<file path="src/rtl/axis_link_checker_pkg.sv">
// axis_link_checker_pkg: pattern mode encodings, checker
// state encoding and PRBS-7 tap positions.
package axis_link_checker_pkg;

   localparam logic [1:0] MODE_INC  = 2'd0;
   localparam logic [1:0] MODE_PRBS = 2'd1;

   // x^7 + x^6 + 1: feedback from stages 7 and 6
   localparam int PRBS7_TAP_A = 6;
   localparam int PRBS7_TAP_B = 5;

   typedef enum logic [1:0] {
      SEEK    = 2'd0,
      CONFIRM = 2'd1,
      LOCKED  = 2'd2
   } state_t;

   function automatic logic mode_valid(input logic [1:0] m);
      return (m == MODE_INC) || (m == MODE_PRBS);
   endfunction

endpackage

</file>
<file path="src/rtl/axis_link_checker_next.sv">
// pattern_next: combinational successor of a pattern word.
// Shared by the checker and the matching pattern generator.
module pattern_next #(
   parameter int DATA_WIDTH = 8
) (
   input  logic [1:0]            mode,
   input  logic [DATA_WIDTH-1:0] cur,
   output logic [DATA_WIDTH-1:0] nxt
);
   import axis_link_checker_pkg::*;

   logic [6:0]            lfsr;
   logic [DATA_WIDTH-1:0] prbs;

   // Run the LFSR from cur[6:0], emitting DATA_WIDTH bits MSB first
   always_comb begin
      lfsr = 7'(cur);
      prbs = '0;
      for (int i = DATA_WIDTH - 1; i >= 0; i--) begin
         lfsr = {lfsr[5:0], lfsr[PRBS7_TAP_A] ^ lfsr[PRBS7_TAP_B]};
         prbs[i] = lfsr[0];
      end
   end

   // Select the successor for the active mode
   always_comb begin
      unique case (mode)
         MODE_PRBS: nxt = prbs;
         default:   nxt = cur + 1'b1;
      endcase
   end

endmodule

</file>
<file path="config.mk">
export PLATFORM = asap7
export DESIGN_NAME = pattern_next
export DESIGN_NICKNAME = d
export VERILOG_FILES = /design/src/rtl/axis_link_checker_pkg.sv /design/src/rtl/axis_link_checker_next.sv
export SDC_FILE = /design/constraint.sdc
export NUM_CORES = 1
export LEC_CHECK = 0
export ABC_CLOCK_PERIOD_IN_PS = 350
export BUFFER_PORTS_ARGS = -buffer_cell BUFx4_ASAP7_75t_R
export CAP_MARGIN = 10
export CORE_AREA = 0.8 0.8 4.9 5.1
export CORNER = TC
export DETAILED_ROUTE_END_ITERATION = 7
export DIE_AREA = 0 0 5.7 5.9
export GPL_TIMING_DRIVEN = 0
export PLACE_DENSITY_LB_ADDON = 0.3
export SLEW_MARGIN = 20
export SYNTH_ARGS = -nofsm -noshare
export SYNTH_HDL_FRONTEND = slang
export SYNTH_SLANG_ARGS = --single-unit
</file>
<file path="constraint.sdc">
# times in ps, capacitances in fF
create_clock -name vclk -period 350
set_input_delay 52.5 -clock vclk [all_inputs]
set_output_delay 52.5 -clock vclk [all_outputs]
set_load 3 [all_outputs]
</file>
==> out/metrics.cfg <==
[floorplan]
fp.dieArea_um2 = 33.63
die_y_um = 5.900
rows = 15
ios = 18
die_w_um = 5.700
core_um2 = 16.40
start_util_pct = 35.73

[synth]
yosys.area.top_type_share_pct = 13.43
synthTopCellsByCount = AO21x1, NAND2x1, AND3x1, OA21x2, XOR2x2
syn_area_per_cell_um2 = 0.1127
synth_area_um2 = 5.861
synth.distinct_cells = 22
synthTopCellsByArea = AO21x1, XOR2x2, NAND2x1
synth_cells = 52
ys_warn_count = 1
yosysMostFrequentCell = AO21x1
ys_seq_area_share_pct = 0
synth_fp_nets = 62
yosysTopAreaCell = AO21x1

[route]
drt_pass1_iterations = 2
viasPerCell = 5.463
vias = 519
drt_iter0_markers = 6
totalWireLength_um = 110
final_antenna_net_count = 0
drc_errors = 0
avgRoutedWirePerCell_um = 1.158

[timing]
layout_setup_ws_ps = 71.01
post-route-min-period_ps = 279.0
timing_hold_violations_final = 0
slew_headroom_pct = 81.39
setup_tns_ps = 0
rsz0062_at_grt = false
period_share_pct = 79.71
holdWs_ps = 167.5
setup_viol = 0
slew_viol_final = 0
clock.fmax_mhz = 3584
tightest_slew_ps = 59.54

[placed_design]
port_buffers = 13
place_area_um2 = 8.063
dpl.hpwl_um = 86.70
place_ws_ps = 73.13
gp_congestion = 0.4808
dp_cells = 95

[pwr]
powerDensity_nw_per_um2 = 3469
total_power_uw = 27.97
p_leak_nw = 6.181
vdd_drop_max_mv = 0.6230

[final_layout]
clock_buffers = 0
design_area_um2 = 8.063
nets = 77
final_util_pct = 49.16
antennaDiodeCount = 0
finalNonFillerCells = 95
syn_to_final_growth_pct = 37.57
drive_gt1_share_pct = 52.31
seqCellArea_um2 = 0
seq_cell_count = 0

[worst_setup_path]
crit_type = input port to output port
startpoint_type = input port
cp-end-kind = output port
critPathMaxFanout = 10
cp.arrival_ps = 226
worst_ep_required_time_ps = 298

[global_route]
track_usage_pct = 3.934
grt_pass1_vias = 477
grt-ovfl-total = 0
grt_max_degree = 11
grt_pass1_wl_um = 191

[status]
status = finished, final reports clean

[clock_tree]
ctsHoldBuffers = 0
postCtsSetupBuffers = 0
cts_resized = 0

[run]
max_cap_viol_count = 0

[worst_hold_path]
hold_path.class = input port to output port

report_power, final:
group | switching [mW] | leakage [nW] | internal, mW
sequential | 0 | 0 | 0
clock | 0 | 0 | 0
combinational | 0.0125 | 6.18 | 0.0155
worst paths after layout:
| check | from | to | cells past startpoint |
|---|---|---|---|
| setup / recovery | mode[0] | nxt[3] | 6 |
| hold / removal | cur[1] | nxt[3] | 3 |
cells in the final DEF, fill, tap and decap left out, types with 3 or more instances in the layout:
cell type,instances
NAND2x1,6
AND3x1,4
XOR2x2,4
BUFx3,3
BUFx4,13
AO21x1,9
OR3x1,3
OA21x2,4
area by class of cell:
class              instances  area (um2)
plain buffers              6      0.6707
fillers                   99       8.340
inverters                  2      0.1021
multi-input cells         44       5.088
well taps                 30      0.8748
repair buffers            13       1.327
metal layers:
layer / track usage, % / vias to the layer above / wire, um
M7: 0 / - / 0
M6: 0 / 0 / 0
M5: 0.7884 / 0 / 4
M4: 0.3695 / 8 / 6
M3: 7.988 / 32 / 49
M2: 9.667 / 263 / 50
M1: - / 216 / -
logic make-up after synthesis:
group,Yosys count,synth area share [%]
buffers and inverters,8,13.18
xor gates and xnor gates,6,16.92
and+or+nand+nor,18,32.34
AOI/OAI and AO/OA,20,37.56
critical path: stages:
cell,delay (ps)
BUFx4,23
BUFx3,27
NAND2x1,35
AO21x1,28
OA222x2,33
BUFx4,26
No activity file was read; power rests on OpenSTA's default activity.
